[src/rtl/prio_enc_pkg.sv]
// Shared types and helpers for the sequential priority encoder.
package prio_enc_pkg;

  typedef enum logic {
    IDLE = 1'b0,
    SCAN = 1'b1
  } state_e;

  function automatic int idx_w(input int width);
    return $clog2(width);
  endfunction

endpackage

[src/rtl/prio_enc_comb.sv]
// Combinational priority encoder over WIDTH bits.
// Scan direction: highest set bit wins by default; PRIO_LSB_FIRST_EN makes the lowest set bit win.
module prio_enc_comb
  import prio_enc_pkg::*;
#(
  parameter int WIDTH = 16,
  parameter int IDX_W = idx_w(WIDTH)
) (
  input  logic [WIDTH-1:0] vec,
  output logic [IDX_W-1:0] index,
  output logic             any_set,
  output logic             one_hot_only
);

  always_comb begin
    // NOTE: every output gets a default before the loop so no path leaves it unassigned (no latch).
    index = '0;
`ifdef PRIO_LSB_FIRST_EN
    for (int i = WIDTH - 1; i >= 0; i--) begin
      if (vec[i]) index = IDX_W'(i);
    end
`else
    for (int i = 0; i < WIDTH; i++) begin
      if (vec[i]) index = IDX_W'(i);
    end
`endif
    any_set      = |vec;
    // Clearing the lowest set bit leaves zero only for a single-bit vector.
    one_hot_only = any_set && ((vec & (vec - WIDTH'(1))) == '0);
  end

endmodule

[src/rtl/priority_encoder_seq.sv]
// Handshaked sequential priority encoder: captures a request vector and emits one index per beat.
// Optional build macro PRIO_LSB_FIRST_EN reverses the emission order (lowest index first).
module priority_encoder_seq
  import prio_enc_pkg::*;
#(
  parameter  int WIDTH = 16,
  localparam int IDX_W = idx_w(WIDTH)
) (
  input  logic             clk,
  input  logic             rst_n,
  input  logic             EI,
  input  logic             in_valid,
  output logic             in_ready,
  input  logic [WIDTH-1:0] in_vec,
  output logic             out_valid,
  input  logic             out_ready,
  output logic [IDX_W-1:0] out_idx,
  output logic             out_last,
  output logic             GS,
  output logic             EO
);

  state_e             state_q, state_d;
  logic [WIDTH-1:0]   pend_q, pend_d;
  logic               eo_q, eo_d;

  logic [IDX_W-1:0]   enc_idx;
  logic               enc_any;
  logic               enc_one;

  prio_enc_comb #(
    .WIDTH (WIDTH),
    .IDX_W (IDX_W)
  ) u_enc (
    .vec          (pend_q),
    .index        (enc_idx),
    .any_set      (enc_any),
    .one_hot_only (enc_one)
  );

  // NOTE: pend_q is a plain register, not a memory, so it is reset to make stale bits impossible after reset.
  always_ff @(posedge clk) begin
    if (!rst_n) begin
      state_q <= IDLE;
      pend_q  <= '0;
      eo_q    <= 1'b0;
    end else begin
      // NOTE: sequential state uses non-blocking assignments so all flops update from pre-edge values.
      state_q <= state_d;
      pend_q  <= pend_d;
      eo_q    <= eo_d;
    end
  end

  always_comb begin
    state_d = state_q;
    pend_d  = pend_q;
    eo_d    = 1'b0;
    case (state_q)
      IDLE: begin
        if (in_valid && in_ready) begin
          if (in_vec == '0) begin
            eo_d = 1'b1;
          end else begin
            pend_d  = in_vec;
            state_d = SCAN;
          end
        end
      end
      SCAN: begin
        if (out_valid && out_ready) begin
          if (out_last) begin
            pend_d  = '0;
            state_d = IDLE;
          end else begin
            pend_d[enc_idx] = 1'b0;
          end
        end
      end
      default: state_d = IDLE;
    endcase
  end

  // Outputs depend on registered state only, apart from in_ready following EI.
  always_comb begin
    out_valid = (state_q == SCAN) && enc_any;
    in_ready  = (state_q == IDLE) && EI;
    out_idx   = enc_idx;
    out_last  = out_valid && enc_one;
    GS        = out_valid;
    EO        = eo_q;
  end

endmodule

[config.mk]
export PLATFORM = asap7
export DESIGN_NAME = priority_encoder_seq
export DESIGN_NICKNAME = d
export VERILOG_FILES = /design/src/rtl/prio_enc_pkg.sv /design/src/rtl/prio_enc_comb.sv /design/src/rtl/priority_encoder_seq.sv
export SDC_FILE = /design/constraint.sdc
export NUM_CORES = 1
export LEC_CHECK = 0
export ABC_AREA = 1
export BUFFER_PORTS_ARGS = -buffer_cell BUFx2_ASAP7_75t_R
export CORE_MARGIN = 1
export CORE_UTILIZATION = 40
export CORNER = TC
export DETAILED_ROUTE_END_ITERATION = 8
export GPL_ROUTABILITY_DRIVEN = 0
export SETUP_SLACK_MARGIN = 15.0
export SYNTH_ARGS = -nofsm -noshare
export SYNTH_HDL_FRONTEND = slang
export SYNTH_SLANG_ARGS = --single-unit
[constraint.sdc]
# times in ps, capacitances in fF
create_clock -name clk -period 430 [get_ports clk]
set_input_delay 21.5 -clock clk [delete_from_list [all_inputs] [get_ports clk]]
set_output_delay 21.5 -clock clk [all_outputs]
set_load 10 [all_outputs]
[asap7_excerpts/config.mk]
# Some lines of asap7/config.mk
# The design's config.mk overrides what is set with ?=.
export DONT_USE_CELLS          = *x1p*_ASAP7* *xp*_ASAP7*
export DONT_USE_CELLS          += SDF* ICG*
export MIN_ROUTING_LAYER       ?= M2
export MIN_CLK_ROUTING_LAYER   ?= M4
export MAX_ROUTING_LAYER       ?= M7
[asap7_excerpts/tech.lef]
# Some lines of asap7/lef/asap7_tech_1x_201209.lef
LAYER M1
  TYPE ROUTING ;
  DIRECTION VERTICAL ;
  PITCH 0.036 ;
  WIDTH 0.018 ;
END M1
LAYER M2
  TYPE ROUTING ;
  DIRECTION HORIZONTAL ;
  WIDTH 0.018 ;
  PITCH 0.045 0.036 ;
END M2
LAYER M3
  TYPE ROUTING ;
  DIRECTION VERTICAL ;
  PITCH 0.036 ;
  WIDTH 0.018 ;
END M3
LAYER M4
  TYPE ROUTING ;
  DIRECTION HORIZONTAL ;
  PITCH 0.048 ;
  WIDTH 0.024 ;
END M4
LAYER M5
  TYPE ROUTING ;
  DIRECTION VERTICAL ;
  PITCH 0.048 ;
  WIDTH 0.024 ;
END M5
LAYER M6
  TYPE ROUTING ;
  DIRECTION HORIZONTAL ;
  PITCH 0.064 ;
  WIDTH 0.032 ;
END M6
LAYER M7
  TYPE ROUTING ;
  DIRECTION VERTICAL ;
  PITCH 0.064 ;
  WIDTH 0.032 ;
  TYPE ROUTING ;
  DIRECTION VERTICAL ;
END M7
# Some lines of asap7/lef/asap7sc7p5t_28_R_1x_220121a.lef
SITE asap7sc7p5t
  CLASS CORE ;
  SIZE 0.054 BY 0.270 ;
END asap7sc7p5t
[asap7_excerpts/setRC.tcl]
# Some lines of asap7/setRC.tcl
# Resistance in kohm and capacitance in fF, per um of wire. Final timing uses extracted values instead.
set_layer_rc -layer M2 -resistance 4.62311E-02 -capacitance 1.84542E-01
set_layer_rc -layer M3 -resistance 3.63251E-02 -capacitance 1.53955E-01
set_layer_rc -layer M4 -resistance 2.03083E-02 -capacitance 1.89434E-01
set_layer_rc -layer M5 -resistance 1.93005E-02 -capacitance 1.71593E-01
set_layer_rc -layer M6 -resistance 1.18619E-02 -capacitance 1.76146E-01
set_layer_rc -layer M7 -resistance 1.25311E-02 -capacitance 1.47030E-01
set_wire_rc -signal -resistance 3.23151E-02 -capacitance 1.73323E-01
set_wire_rc -clock -resistance 5.13971E-02 -capacitance 1.44549E-01
[asap7_excerpts/cells.lib]
/* An excerpt, not the whole library; the values are those that the flow read. Cells: for some kinds
   of gate, the type with the most instances after synthesis of run 1. Some cells of the worst setup
   path after layout of run 1 are included. Some of that path's arcs have their delay table, in
   full. Further tables are examples, with their first few index points only. All files have the
   units and conditions of the first. Everything else is left out. */
/* asap7/lib/NLDM/asap7sc7p5t_AO_RVT_TT_nldm_211120.lib.gz */
library (asap7sc7p5t_AO_RVT_TT_nldm_211120) {
  delay_model : table_lookup;
  capacitive_load_unit (1,ff);
  leakage_power_unit : "1pW";
  time_unit : "1ps";
  voltage_unit : "1V";
  nom_temperature : 25;
  nom_voltage : 0.7;
  operating_conditions (PVT_0P7V_25C) {
    process : 1;
    temperature : 25;
    voltage : 0.7;
  }
  lu_table_template (delay_template_7x7_x1) {
    variable_1 : input_net_transition;
    variable_2 : total_output_net_capacitance;
  }
  power_lut_template (power_template_7x7_x1) {
    variable_1 : input_transition_time;
    variable_2 : total_output_net_capacitance;
  }
  cell (AO21x1_ASAP7_75t_R) {
    area : 0.08748;
    pin (Y) {
      direction : output;
      function : "(A1 * A2) + (B)";
      timing () {
        related_pin : "A1";
        timing_sense : positive_unate;
        timing_type : combinational;
        cell_rise (delay_template_7x7_x1) {
          index_1 ("5, 10, 20, 40, 80, 160, 320");
          index_2 ("0.72, 1.44, 2.88, 5.76, 11.52, 23.04, 46.08");
          values ( \
            "16.8285, 20.1315, 26.1334, 37.6339, 60.389, 105.778, 196.485", \
            "17.9467, 21.2481, 27.2445, 38.7606, 61.5235, 106.916, 197.625", \
            "20.0007, 23.3056, 29.3142, 40.8346, 63.5969, 109.003, 199.711", \
            "23.2077, 26.5691, 32.6803, 44.2963, 67.0603, 112.454, 203.159", \
            "27.6701, 31.1322, 37.3384, 48.9916, 71.9463, 117.421, 208.067", \
            "33.8529, 37.4959, 43.7867, 55.4541, 78.312, 123.786, 214.718", \
            "41.1991, 45.2158, 51.8244, 63.7068, 86.6787, 131.555, 222.424" \
          );
        }
      }
    }
    pin (A1) {
      direction : input;
      capacitance : 0.556025;
    }
    pin (A2) {
      direction : input;
      capacitance : 0.57002;
    }
    pin (B) {
      direction : input;
      capacitance : 0.570737;
    }
  }
  cell (AOI21x1_ASAP7_75t_R) {
    area : 0.11664;
    leakage_power () {
      value : 126.959;
    }
    pin (Y) {
      direction : output;
      function : "(!A1 * !B) + (!A2 * !B)";
      internal_power () {
        related_pin : "B";
        when : "(!A1 * !A2)";
        rise_power (power_template_7x7_x1) {
          index_1 ("5, 10, 20");
          index_2 ("0.36, 0.72");
          values ( \
            "0.253657, 0.257604", \
            "0.247912, 0.252821", \
            "0.24765, 0.247589" \
          );
        }
      }
    }
    pin (A1) {
      direction : input;
      capacitance : 1.11252;
    }
    pin (A2) {
      direction : input;
      capacitance : 0.963289;
    }
    pin (B) {
      direction : input;
      capacitance : 1.13437;
    }
  }
}
/* asap7/lib/NLDM/asap7sc7p5t_INVBUF_RVT_TT_nldm_220122.lib.gz */
library (asap7sc7p5t_INVBUF_RVT_TT_nldm_211120) {
  lu_table_template (delay_template_7x7_x1) {
    variable_1 : input_net_transition;
    variable_2 : total_output_net_capacitance;
  }
  cell (BUFx2_ASAP7_75t_R) {
    area : 0.0729;
    pin (Y) {
      direction : output;
      function : "A";
      timing () {
        related_pin : "A";
        timing_sense : positive_unate;
        timing_type : combinational;
        cell_rise (delay_template_7x7_x1) {
          index_1 ("5, 10, 20, 40, 80, 160, 320");
          index_2 ("1.44, 2.88, 5.76, 11.52, 23.04, 46.08, 92.16");
          values ( \
            "17.1391, 20.4947, 26.5415, 38.1179, 60.9729, 106.576, 197.685", \
            "18.9382, 22.2233, 28.3809, 39.8884, 62.7182, 108.327, 199.436", \
            "22.2077, 25.515, 31.5351, 43.0399, 65.9169, 111.526, 202.637", \
            "27.6291, 31.04, 37.1229, 48.6769, 71.4952, 117.088, 208.215", \
            "34.9755, 38.488, 44.615, 56.2311, 79.1033, 124.755, 215.846", \
            "44.65, 48.4698, 54.6971, 66.3408, 89.2373, 135.164, 226.117", \
            "56.8816, 61.3067, 67.9985, 79.7046, 102.412, 148.057, 239.265" \
          );
        }
      }
    }
    pin (A) {
      direction : input;
      capacitance : 0.534279;
    }
  }
  cell (INVx1_ASAP7_75t_R) {
    area : 0.04374;
    leakage_power () {
      value : 51.1588;
    }
    pin (Y) {
      direction : output;
      function : "!A";
    }
    pin (A) {
      direction : input;
      capacitance : 0.619928;
    }
  }
}
/* asap7/lib/NLDM/asap7sc7p5t_OA_RVT_TT_nldm_211120.lib.gz */
library (asap7sc7p5t_OA_RVT_TT_nldm_211120) {
  power_lut_template (power_template_7x7_x1) {
    variable_1 : input_transition_time;
    variable_2 : total_output_net_capacitance;
  }
  cell (OAI21x1_ASAP7_75t_R) {
    area : 0.11664;
    leakage_power () {
      value : 140.085;
    }
    pin (Y) {
      direction : output;
      function : "(!A1 * !A2) + (!B)";
      internal_power () {
        related_pin : "B";
        when : "(!A1 * A2)";
        rise_power (power_template_7x7_x1) {
          index_1 ("5, 10");
          index_2 ("0.72, 1.44");
          values ( \
            "0.340016, 0.343668", \
            "0.330112, 0.336726" \
          );
        }
      }
    }
    pin (A1) {
      direction : input;
      capacitance : 1.1124;
    }
    pin (A2) {
      direction : input;
      capacitance : 0.952497;
    }
    pin (B) {
      direction : input;
      capacitance : 1.25069;
    }
  }
}
/* asap7/lib/NLDM/asap7sc7p5t_SEQ_RVT_TT_nldm_220123.lib */
library (asap7sc7p5t_SEQ_RVT_TT_nldm_220123) {
  lu_table_template (delay_template_7x7) {
    variable_1 : input_net_transition;
    variable_2 : total_output_net_capacitance;
  }
  cell (DFFHQNx1_ASAP7_75t_R) {
    area : 0.2916;
    pin (QN) {
      direction : output;
      function : "IQN";
      timing () {
        related_pin : "CLK";
        timing_sense : non_unate;
        timing_type : rising_edge;
        cell_rise (delay_template_7x7) {
          index_1 ("5, 10, 20, 40, 80, 160, 320");
          index_2 ("0.72, 1.44, 2.88, 5.76, 11.52, 23.04, 46.08");
          values ( \
            "46.8856, 51.7585, 59.6949, 73.0025, 96.6372, 142.289, 233.065", \
            "48.6113, 53.4897, 61.4278, 74.7336, 98.3684, 144.016, 234.801", \
            "51.8696, 56.7494, 64.6866, 77.9935, 101.628, 147.28, 238.056", \
            "57.2704, 62.1524, 70.0953, 83.3979, 107.046, 152.682, 243.462", \
            "64.7174, 69.5804, 77.5282, 90.8352, 114.478, 160.117, 250.894", \
            "74.8327, 79.7006, 87.6505, 100.964, 124.6, 170.263, 261.046", \
            "88.0252, 92.9301, 100.866, 114.184, 137.832, 183.475, 274.383" \
          );
        }
      }
    }
    pin (CLK) {
      direction : input;
      capacitance : 0.474736;
    }
    pin (D) {
      direction : input;
      capacitance : 0.558822;
    }
    ff (IQN,IQNN) {
      clocked_on : "CLK";
      next_state : "!D";
    }
  }
}
Word level (Yosys, flattened, before mapping)
Cells that the tools add are included.

Add/sub/neg operators: 1. Magnitude comparators: 2. Equal/unequal tests: 3. Muxes and demuxes: 28. Bitwise gates (word level): 6. Reductions and logical operators: 12.

Operator list (number): two-way mux 16 bit (4); AND 16 bit (2); zero test 16 bit (2); two-way mux 4 bit (8); case mux 16 bit (2 select lines) (1); inverter 16 bit (1); OR reduction 16 bit (1); subtractor 16 x 1 -> 16 bit, second input constant (1); two-way mux 3 bit (4); logical AND 1 bit (7); two-way mux 1 bit (7); less-than comparator 4 x 5 -> 1 bit, second input constant (1); demux 1 bit (select 4 bit) (1); >= comparator 4 x 1 -> 1 bit, second input constant (1); two-way mux 2 bit (2); != test 2 bit, second input constant (2); inverter 1 bit (3); AND reduction 3 bit (1); OR reduction 3 bit (1); != test 2 x 1 -> 1 bit, second input constant (1); case mux 1 bit (2 select lines) (1).

Register bits: 18. Output and inout port bits: 9. Logic and storage cells: 55.

Logic depth before layout (Yosys ltp)
Gate-level depths: netlist of run 1.

Depth in word-level cells: 24. Depth in mapped cells: 12. Mapped depth without buffers: 11.

Modules after synthesis
From an unflattened synthesis of run 1, not the netlist that was laid out.

Cell total of the unflattened synthesis: 243. Area, all modules: 27.542 sq um.

Modules (own cells, without submodules): priority_encoder_seq (instances 1, cells an instance 180, area each 21.637 sq um, sequential area each 5.249 sq um); prio_enc_comb (instances 1, cells an instance 63, area each 5.905 sq um, sequential area each 0.000 sq um).

Worst setup path after synthesis of run 1
No wires, ideal clock.

Path type: reg-to-reg. Start: reg pend_q[2]. End: reg pend_q[14]. Library setup time: 20.8 ps. Data arrival time: 311.6 ps. Required time: 409.2 ps. Path slack: 97.6 ps. Stages on the path, launching flop included: 12. Buffers on the path: 1. Cells stage by stage: DFFHQNx1 > NAND2x2 > NOR2x2 > NAND2x2 > INVx3 > AO21x2 > INVx4 > NAND2x2 > AND2x4 > BUFx12f > AO21x2 > NOR2x2.

RTL lines: start, declared (line priority_encoder_seq.sv:24) `logic [WIDTH-1:0] pend_q, pend_d;`; start signal, assigned (line priority_encoder_seq.sv:50) `pend_q <= pend_d;`; OR reduction 16 bit * (line prio_enc_comb.sv:27) `any_set = |vec;`; logical AND 1 bit * (line priority_encoder_seq.sv:86) `out_valid = (state_q == SCAN) && enc_any;`; named net GS (line priority_encoder_seq.sv:19) `output logic GS,`; logical AND 1 bit (line priority_encoder_seq.sv:89) `out_last = out_valid && enc_one;`; two-way mux 16 bit (line priority_encoder_seq.sv:72) `if (out_last) begin`; two-way mux 16 bit (line priority_encoder_seq.sv:71) `if (out_valid && out_ready) begin`; case mux 16 bit (2 select lines) (line priority_encoder_seq.sv:59) `case (state_q)`.

Mark *: on every way through the listed nets, which the timed path passes. The rest lies on a longest branch. The select of a mux whose other input is x is not followed. A chain may end at the register's enable or synchronous reset.

Worst setup path after layout of run 1
Start: reg pend_q[5]. End: out out_last.

Longest elaborated chain between the ends: 5.

Ends and longest elaborated chain: subtractor 16 x 1 -> 16 bit (line prio_enc_comb.sv:29) `one_hot_only = any_set && ((vec & (vec - WIDTH'(1))) == '0);`; AND 16 bit (line prio_enc_comb.sv:29); zero test 16 bit (line prio_enc_comb.sv:29); logical AND 1 bit (line prio_enc_comb.sv:29); logical AND 1 bit * (line priority_encoder_seq.sv:89); end, declared (line priority_encoder_seq.sv:18) `output logic out_last,`.

Mark *: on every way between the ends. The rest lies on a longest branch, timed or not.

Cells and area after synthesis of run 1, for the excerpt's cell types
Instances and area: OAI21x1 (number 34, area of all instances 3.966 sq um); INVx1 (number 31, area of all instances 1.356 sq um); AOI21x1 (number 28, area of all instances 3.266 sq um); DFFHQNx1 (number 18, area of all instances 5.249 sq um); AO21x1 (number 14, area of all instances 1.225 sq um); BUFx2 (number 4, area of all instances 0.292 sq um); types not in the excerpt (27) (number 104, area of all instances 11.504 sq um); all cells (number 233, area of all instances 26.856 sq um).

Slew, load and delay along the final worst setup path of run 1
Loads are pin plus wire capacitance. Wire resistance can move a delay away from a plain table lookup.

Path type: reg-to-output. Clock arrival at the launching flip-flop: 44.7 ps.

Arcs: DFFHQNx1 (pins CLK -> QN, edge in and out rise -> rise, input wire delay 0.0 ps, input transition 30.3 ps, fanout 5, output load 5.58 fF, arc delay 79.6 ps, output arrival 124.4 ps); AND2x4 (pins B -> Y, edge in and out rise -> rise, input wire delay 0.7 ps, input transition 61.1 ps, fanout 4, output load 4.11 fF, arc delay 33.2 ps, output arrival 158.3 ps); AND3x4 (pins A -> Y, edge in and out rise -> rise, input wire delay 0.2 ps, input transition 15.7 ps, fanout 3, output load 4.06 fF, arc delay 30.0 ps, output arrival 188.5 ps); NAND2x2 (pins B -> Y, edge in and out rise -> fall, input wire delay 0.4 ps, input transition 18.0 ps, fanout 5, output load 6.16 fF, arc delay 17.5 ps, output arrival 206.4 ps); INVx3 (pins A -> Y, edge in and out fall -> rise, input wire delay 0.7 ps, input transition 25.7 ps, fanout 3, output load 1.81 fF, arc delay 11.4 ps, output arrival 218.6 ps); AO21x1 (pins A1 -> Y, edge in and out rise -> rise, input wire delay 0.1 ps, input transition 12.6 ps, fanout 2, output load 1.68 fF, arc delay 22.7 ps, output arrival 241.4 ps); AND5x1 (pins B -> Y, edge in and out rise -> rise, input wire delay 0.1 ps, input transition 20.3 ps, fanout 1, output load 1.18 fF, arc delay 41.9 ps, output arrival 283.4 ps); NAND2x1 (pins B -> Y, edge in and out rise -> fall, input wire delay 0.1 ps, input transition 20.2 ps, fanout 1, output load 1.36 fF, arc delay 12.8 ps, output arrival 296.3 ps); NOR3x1 (pins A -> Y, edge in and out fall -> rise, input wire delay 0.1 ps, input transition 14.7 ps, fanout 1, output load 0.61 fF, arc delay 11.1 ps, output arrival 307.6 ps); BUFx2 (pins A -> Y, edge in and out rise -> rise, input wire delay 0.1 ps, input transition 14.6 ps, fanout 1, output load 10.17 fF, arc delay 38.2 ps, output arrival 345.8 ps).

Data arrival time: 346.6 ps. Required time: 408.5 ps. Path slack: 61.9 ps.

==> metrics, run 1 <==
status finished clean; postcts setup bufs 0; Max-cap violations 0; largest net degree at the start of global routing 21; Die Ht 10.2 microns; number of setup violations in the final report 0; highest clock rate about 2700 MHz; Yosys cell types 33; clock sinks 18; n_diodes 0; H-tree Lvls 1; Post-DRT Antenna Nets 0; worst path buffer plus inverter count 2; Async SR Flop Fraction 0%; Max VDD drop 1.15 mV; Worst Tran Pin Value roughly 110 ps; Compound-Gate Fraction of Synth Area slightly below 40%; clock buffer depth 2; most frequent cells after synthesis OAI21x1, INVx1, AOI21x1; Clock power frac between 10 and 15%; predominant post-synthesis flop cell DFFHQNx1; HP Class input port to register; YS warnings 1; Fin Hold WS 0.376 ps; M2 WL about 230 microns; WP data required 409 ps; Core ar. 66.0 sq um; Post-layout nets roughly 280; cts bufs inserted 3; NetSw around 0.1 mW; RSZ-0062 raised after global routing false; CP Class register to output pin; Flop pwr share 31.7%; crit-path leading delay family simple AND/OR/NAND/NOR gates; vias per std cell approximately 6.2; cell count after placement a little over 300; Syn Inst Count 233; largest family of logic cells by synthesized area compound AO/OA/AOI/OAI gates; DP HPWL between 400 and 500 microns; die width just over 10 microns; die area 104 sq um; synth top area cells DFFHQNx1, OAI21x1, AOI21x1; Post-Syn Area per Cell ~0.12 sq um; Slew Viols, Final 0; post-synth top area share 19.5%; PD cells about 7000 nW/um^2; Slew headroom between 60% and 70%; syn nets between 200 and 300; Mapped Area between 20 and 30 sq um; Tcrit/Tclk final around 86%; Comb pwr share a little under three fifths; TritonRoute pass-1 iters 4; TNS Setup 0 ps; via count 1978; FF+latch count, synth 18; Fin. Hold Viols 0; CP max-delay cell DFFHQNx1; fraction of layout cells with a size suffix above 1 a little over 30%; post-synthesis adder-cell area fraction 0%; worst-skew pair later-pin latency approximately 46 ps; Clock transition at path regs 33 ps; post-route minimum period roughly 370 ps; Final Util a little under half; Root Driver BUFx2; skew final between 4 and 5 ps; final worst slack 61.9 ps; top-count cell post-synth OAI21x1; crit-path max cell delay 80 ps; Internal 0.104 mW; vias in the first global route approximately 1900; worst path cell trace AND2x4 -> AND3x4 -> NAND2x2 -> INVx3 -> AO21x1 -> AND5x1 -> NAND2x1 -> NOR3x1 -> BUFx2; wire length per cell between 1.5 and 2 microns; Initial Utilization slightly above 40%; drt first-iter violations 33; cells resized by post-CTS repair 0; DR WL M3 240 microns; Worst Path Max Fanout 5; post-synthesis sequential area ratio approximately 20%; crit end category output pin; area growth from synthesis to layout 10.9%; Sw Share roughly half; Ports 30; drt drc 0; first-pass GRT wire length around 870 microns; final WL between 500 and 600 microns; all-layer global routing usage ~6.6%; CP startpoint kind register; Synth area leader DFFHQNx1; GR Overflow Total 0; final std cells w/o fill between 300 and 400; worst slack at placement just under 90 ps; PortBufs 29; CTS tree done; Worst Path Arrival 347 ps; cell row count 30; M4 routed WL about 40 microns; Leak around 23 nW; Simple-Gate Fraction of Synth Area between 20 and 30%; XOR/XNOR Fraction of Synth Area 0%; fillers 370
## repair_timing
action / in CTS / in global routing
hold endpoints to repair: 7 / 0
hold buffers: 7 / 0
setup endpoints to repair: 0 / 0
## worst min-delay path, cell delays in order
cell and delay [ps]:
BUFx2 17, AOI211x1 17, NOR2x2 10
## cells in the final DEF, fill, tap and decap left out, types with 4 or more instances in the layout
| cell type | n |
|---|---|
| AND2x2 | 7 |
| AND2x4 | 4 |
| AND5x1 | 4 |
| AO21x1 | 14 |
| AOI211x1 | 4 |
| AOI21x1 | 28 |
| BUFx2 | 39 |
| DFFHQNx1 | 18 |
| INVx1 | 31 |
| NAND2x1 | 14 |
| NAND2x2 | 5 |
| NOR2x1 | 22 |
| OA21x2 | 9 |
| OAI21x1 | 34 |
## logic make-up (layout without fill, tap and decap cells)
kind of cell / Yosys count / after routing
simple gates: 71 / 71
compound gates: 94 / 94
flops: 18 / 18
buf+inv: 50 / 76
## final timing paths
path	to	slack [ps]	startpoint	cells after the start
worst max register to register	pend_q[4]	82	pend_q[10]	10
worst max-delay path	out_last	62	pend_q[5]	9
worst min register to register	pend_q[6]	82	pend_q[6]	3
worst min-delay path	pend_q[14]	0.4	in_vec[14]	3
## layer usage
layer,up-vias,part of all wire (%),global-route usage (%)
M7,-,0,0
M6,0,0,0
M5,0,1.9,1.72
M4,11,7.7,2.10
M3,82,46,12.8
M2,1057,44,15.5
M1,828,-,-
## registers in the layout, indices dropped and copies added (netlist names)
| register | flops |
|---|---|
| EO | 1 |
| state_q | 1 |
| pend_q | 16 |
## per-stage QoR
step	cell area, sq um	power (mW)
after floorplan	26.9	0.172
after global placement	29.1	0.183
after detailed placement	29.1	0.183
after CTS	29.8	0.205
after global routing	29.8	0.212
final	29.8	0.204
## final cells by class
type	instances	area, sq um	area share [%]
Inverter	36	1.71	5.73
Timing Repair Buffer	37	2.71	9.10
Multi-Input combinational cell	165	18.2	60.9
Sequential cell	18	5.25	17.6
Clock buffer	3	0.219	0.734
Tap cell	60	1.75	5.87
## power by group through the flow
stage,combinational (mW),clock [mW],sequential (mW)
2_1_floorplan,0.109,0,0.0634
3_3_place_gp,0.116,0,0.0668
3_5_place_dp,0.116,0,0.0668
4_1_cts,0.117,0.0228,0.0647
5_1_grt,0.122,0.0240,0.0652
6_report,0.117,0.0227,0.0646
Note: power is estimated with default switching activity, not from simulation.
==> run 2, diff against run 1 <==
- ABC_AREA: 1 -> default
==> metrics, run 2 <==
Tot Pwr ~0.17 mW; highest clock rate roughly 2500 MHz; drt drc 0; Max-cap violations 0; WP data required about 410 ps; YS warnings 1; final std cells w/o fill between 200 and 300; Ports 30; wire length per cell about 2.0 microns; n_diodes 0; most frequent cells after synthesis AO21x1, DFFHQNx1, INVx1; Post-layout nets 242; predominant post-synthesis flop cell DFFHQNx1; Fin. Hold Viols 0; Yosys cell types 38; most frequent cells in the layout BUFx2, AO21x1, DFFHQNx1; Worst Path Arrival 372 ps; Root Driver BUFx2; post-route minimum period around 390 ps; Mapped Area between 20 and 25 sq um; CP startpoint kind register; CTS tree done; Post-Syn Area per Cell around 0.12 sq um; via count a little under 2000; CP Class register to output pin; cells resized by post-CTS repair 0; Clock power frac between 10% and 20%; syn nets 220; largest reg by FF count pend_q; H-tree Lvls 1; number of setup violations in the final report 0; TritonRoute pass-1 iters 3; cell row count 28; postcts setup bufs 0; PortBufs 29; PD cells approximately 6400 nW/um^2; clock buffer depth 2; Sw Share a little over two fifths; die area 94.4 sq um; Leak between 20 and 25 nW; fillers 338; synth top area cells DFFHQNx1, AO21x1, OA211x2; first-pass GRT wire length between 800 and 900 microns; post-synthesis sequential area ratio about 22%; NetSw 0.0712 mW; most common cell after layout, fill and taps aside BUFx2; Worst Tran Pin Value 83.1 ps; Flop pwr share 35.0%; status finished clean; worst reg2reg setup slack ~120 ps; largest net degree at the start of global routing 23; post-synth top area share between 20% and 30%; clock sinks 18; Slew Viols, Final 0; Die Ht 9.72 microns; fraction of layout cells with a size suffix above 1 47.0%; all-layer global routing usage a little over 7%; Core ar. 58.0 sq um; Worst Path Max Fanout 7; Post-DRT Antenna Nets 0; RSZ-0062 raised after global routing false; hold buffer count at CTS 0; Finished Cell Area ~26 sq um; max reg flops 16; GR Overflow Total 0; Synth area leader DFFHQNx1; FF+latch count, synth 18; Internal 0.0974 mW; Placed Area between 20 and 30 sq um; Max VDD drop 1.23 mV; TNS Setup 0 ps; Async SR Flop Fraction 0%; Tcrit/Tclk final around nine tenths; vias in the first global route between 1500 and 2000; Slew headroom between 70% and 80%; cts bufs inserted 3; final WL 554 microns; die width 9.72 microns; top-count cell post-synth AO21x1; Comb pwr share between 50 and 60%; cell count after placement roughly 270; HP Class input port to register; DP HPWL roughly 430 microns; Initial Utilization between 40% and 50%; Clock transition at path regs approximately 32 ps; skew final between 3 and 4 ps; drt first-iter violations 47; Fin Hold WS between 6 and 7 ps; crit end category output pin; worst-skew pair later-pin latency 45 ps; area growth from synthesis to layout 9.80%; vias per std cell between 7 and 8; Syn Inst Count a little under 200
[run 2: cell type report]
type	instances	area (sq um)	share of cell area, %
multi-input combinational	148	15.8	60.4
sequential	18	5.25	20.1
timing repair buffer	34	2.55	9.76
tap	56	1.63	6.25
inverter	16	0.700	2.68
clock buffer	3	0.219	0.837
[run 2: kinds of logic (layout without fill, tap and decap cells)]
| logic type | count (synthesis) | in the layout | share of synthesized area, % |
|---|---|---|---|
| adder cells (fa/ha/maj) | 3 | 3 | 1.65 |
| flip-flops | 18 | 18 | 22.0 |
| buffers and inverters | 33 | 53 | 11.6 |
| AO/OA/AOI/OAI | 76 | 76 | 35.2 |
| AND/OR/NAND/NOR | 69 | 69 | 29.5 |
[run 2: power groups by stage]
stage	clock network, mW	registers, mW	logic, mW
finish	0.0226	0.0590	0.0870
detailed placement	0	0.0612	0.0868
global placement	0	0.0612	0.0871
floorplan	0	0.0581	0.0794
CTS	0.0228	0.0590	0.0871
global route	0.0248	0.0593	0.0902
[run 2: metal layers]
metal	vias to the layer above	global-route usage (%)	routed length [microns]
M4	14	1.90	53
M2	1061	17.9	236
M6	0	0	0
M7	-	0	0
M3	134	12.9	252
M1	770	-	-
M5	0	1.72	11
[run 2: stage by stage]
step | util, % | setup slack [ps]
2_1_floorplan | - | 106
3_3_place_gp | 44.7 | 95.3
3_5_place_dp | 44.7 | 92.6
4_1_cts | 45.1 | 37.3
5_1_grt | 45.1 | 27.9
6_report | 45.1 | 36.7
[run 2: path summary, 6_finish.rpt]
check | endpoint | cells after the start | from
max | out_last | 7 | pend_q[3]
min | EO | 3 | in_valid
max reg2reg | pend_q[11] | 6 | pend_q[4]
min reg2reg | pend_q[0] | 3 | pend_q[0]
[run 2: worst max-delay path: stages, from the launching register on]
cell and delay, ps:
DFFHQNx1 79, AND4x1 61, AND3x1 41, AND3x1 30
AO21x1 17, AO22x1 23, AND5x2 36, BUFx2 38
==> run 3, diff against run 2 <==
- CORE_UTILIZATION: 40 -> 48
- PLACE_DENSITY: default -> 0.71
- RECOVER_POWER: default -> 25
==> metrics, run 3 (synthesized netlist as in run 2, its figures left out) <==
Fin. Hold Viols 0; number of setup violations in the final report 0; Sw Share between 40% and 50%; most common cell after layout, fill and taps aside BUFx2; TNS Setup 0 ps; crit-path leading delay family simple AND/OR/NAND/NOR gates; CP startpoint kind register; n_diodes 0; Max VDD drop approximately 1.1 mV; status finished clean; drt first-iter violations 39; vias in the first global route around 1800; Ports 30; Tcrit/Tclk final roughly 93%; Die Ht 9.04 microns; most frequent cells in the layout BUFx2, AO21x1, DFFHQNx1; RSZ-0062 raised after global routing false; Clock transition at path regs ~33 ps; CP Class register to output pin; via count a little over 2000; cell count after placement 266; crit end category output pin; GR Overflow Total 0; post-route minimum period around 400 ps; max reg flops 16; clock buffer depth 2; Post-layout nets 242; Fin Hold WS between 4 and 5 ps; CTS tree done; H-tree Lvls 1; Internal approximately 0.097 mW; DR WL M3 between 200 and 250 microns; worst path buffer plus inverter count 1; wire length per cell 2.01 microns; all-layer global routing usage 8.58%; largest net degree at the start of global routing 23; Flop pwr share roughly a third; Leak 23.1 nW; PortBufs 29; Core ar. 47.0 sq um; final WL 541 microns; PD cells roughly 6500 nW/um^2; cells resized by post-CTS repair 0; Root Driver BUFx2; final std cells w/o fill roughly 270; worst reg2reg setup slack 120 ps; vias per std cell 7.59; drt drc 0; Sequential Area 5.25 sq um; postcts setup bufs 0; skew final roughly 3.5 ps; Slew Viols, Final 0; TritonRoute pass-1 iters 2; Slew headroom 72.2%; Initial Utilization between 50% and 60%; Post-DRT Antenna Nets 0; DP HPWL 416 microns; M4 routed WL 72 microns; Worst Tran Pin Value just under 90 ps; Top Metal Used M5; area growth from synthesis to layout 8.88%; fillers around 260; cell row count 25; HP Class input port to register; Comb pwr share approximately half; area of the multi-input gates around 16 sq um; largest reg by FF count pend_q; M2 WL about 200 microns; worst path cell trace AND4x1 -> NAND2x1 -> NOR2x1 -> OA22x2 -> AND5x1 -> AND5x2 -> BUFx2; worst-skew pair later-pin latency 47 ps; die area approximately 82 sq um; Clock power frac around 14%; Worst Path Arrival around 380 ps; WP data required 409 ps; cts bufs inserted 3; die width 9.04 microns; highest clock rate approximately 2500 MHz; first-pass GRT wire length 857 microns; Max-cap violations 0; Worst Path Max Fanout 9; clock sinks 18; fraction of layout cells with a size suffix above 1 46.1%; crit-path max cell delay just under 90 ps; CP max-delay cell DFFHQNx1; NetSw between 0.07 and 0.08 mW; Final Util between 50% and 60%; hold buffer count at CTS 0
run 3: cell count changes in the layout (fill, tap and decap cells not counted):
| cell | change |
|---|---|
| AND4x1 | +2 |
| BUFx2 | +1 |
| BUFx3 | -1 |
| AND4x2 | -2 |
run 3: path summary, 6_finish.rpt:
path	to	depth (start not counted)	start
max reg2reg	pend_q[11]	6	pend_q[4]
max	out_last	7	pend_q[4]
min reg2reg	EO	2	state_q
min	EO	3	in_valid
run 3: cell type report:
type                       count  area share (%)
multi-input combinational    148            60.8
sequential                    18            20.2
timing repair buffer          34            9.79
tap                           50            5.62
inverter                      16            2.70
clock buffer                   3           0.844
run 3: metrics by stage:
stage | power [mW] | instance area, sq um | setup WS [ps]
2_1_floorplan | 0.138 | 23.8 | 106
3_3_place_gp | 0.148 | 25.7 | 96.1
3_5_place_dp | 0.148 | 25.7 | 93.0
4_1_cts | 0.169 | 26.0 | 37.4
5_1_grt | 0.174 | 25.9 | 21.2
6_report | 0.169 | 25.9 | 31.6
run 3: power by group through the flow:
stage	Clock (mW)	Sequential [mW]	Combinational, mW
2_1_floorplan	0	0.0581	0.0794
3_5_place_dp	0	0.0610	0.0865
3_3_place_gp	0	0.0609	0.0866
4_1_cts	0.0233	0.0588	0.0868
5_1_grt	0.0248	0.0592	0.0898
6_report	0.0235	0.0589	0.0868
run 3: worst register-to-register path, stage by stage, from the launching register on:
cell and delay (ps):
DFFHQNx1 88, AND4x1 62, NAND2x1 19, OA211x2 44
NOR2x2 30, AO21x2 31, OA211x2 27
run 3: metal layers:
layer	track usage [%]	vias up
M1	-	770
M4	2.45	24
M3	16.1	162
M5	3.49	0
M6	0	0
M2	19.8	1087
M7	0	-
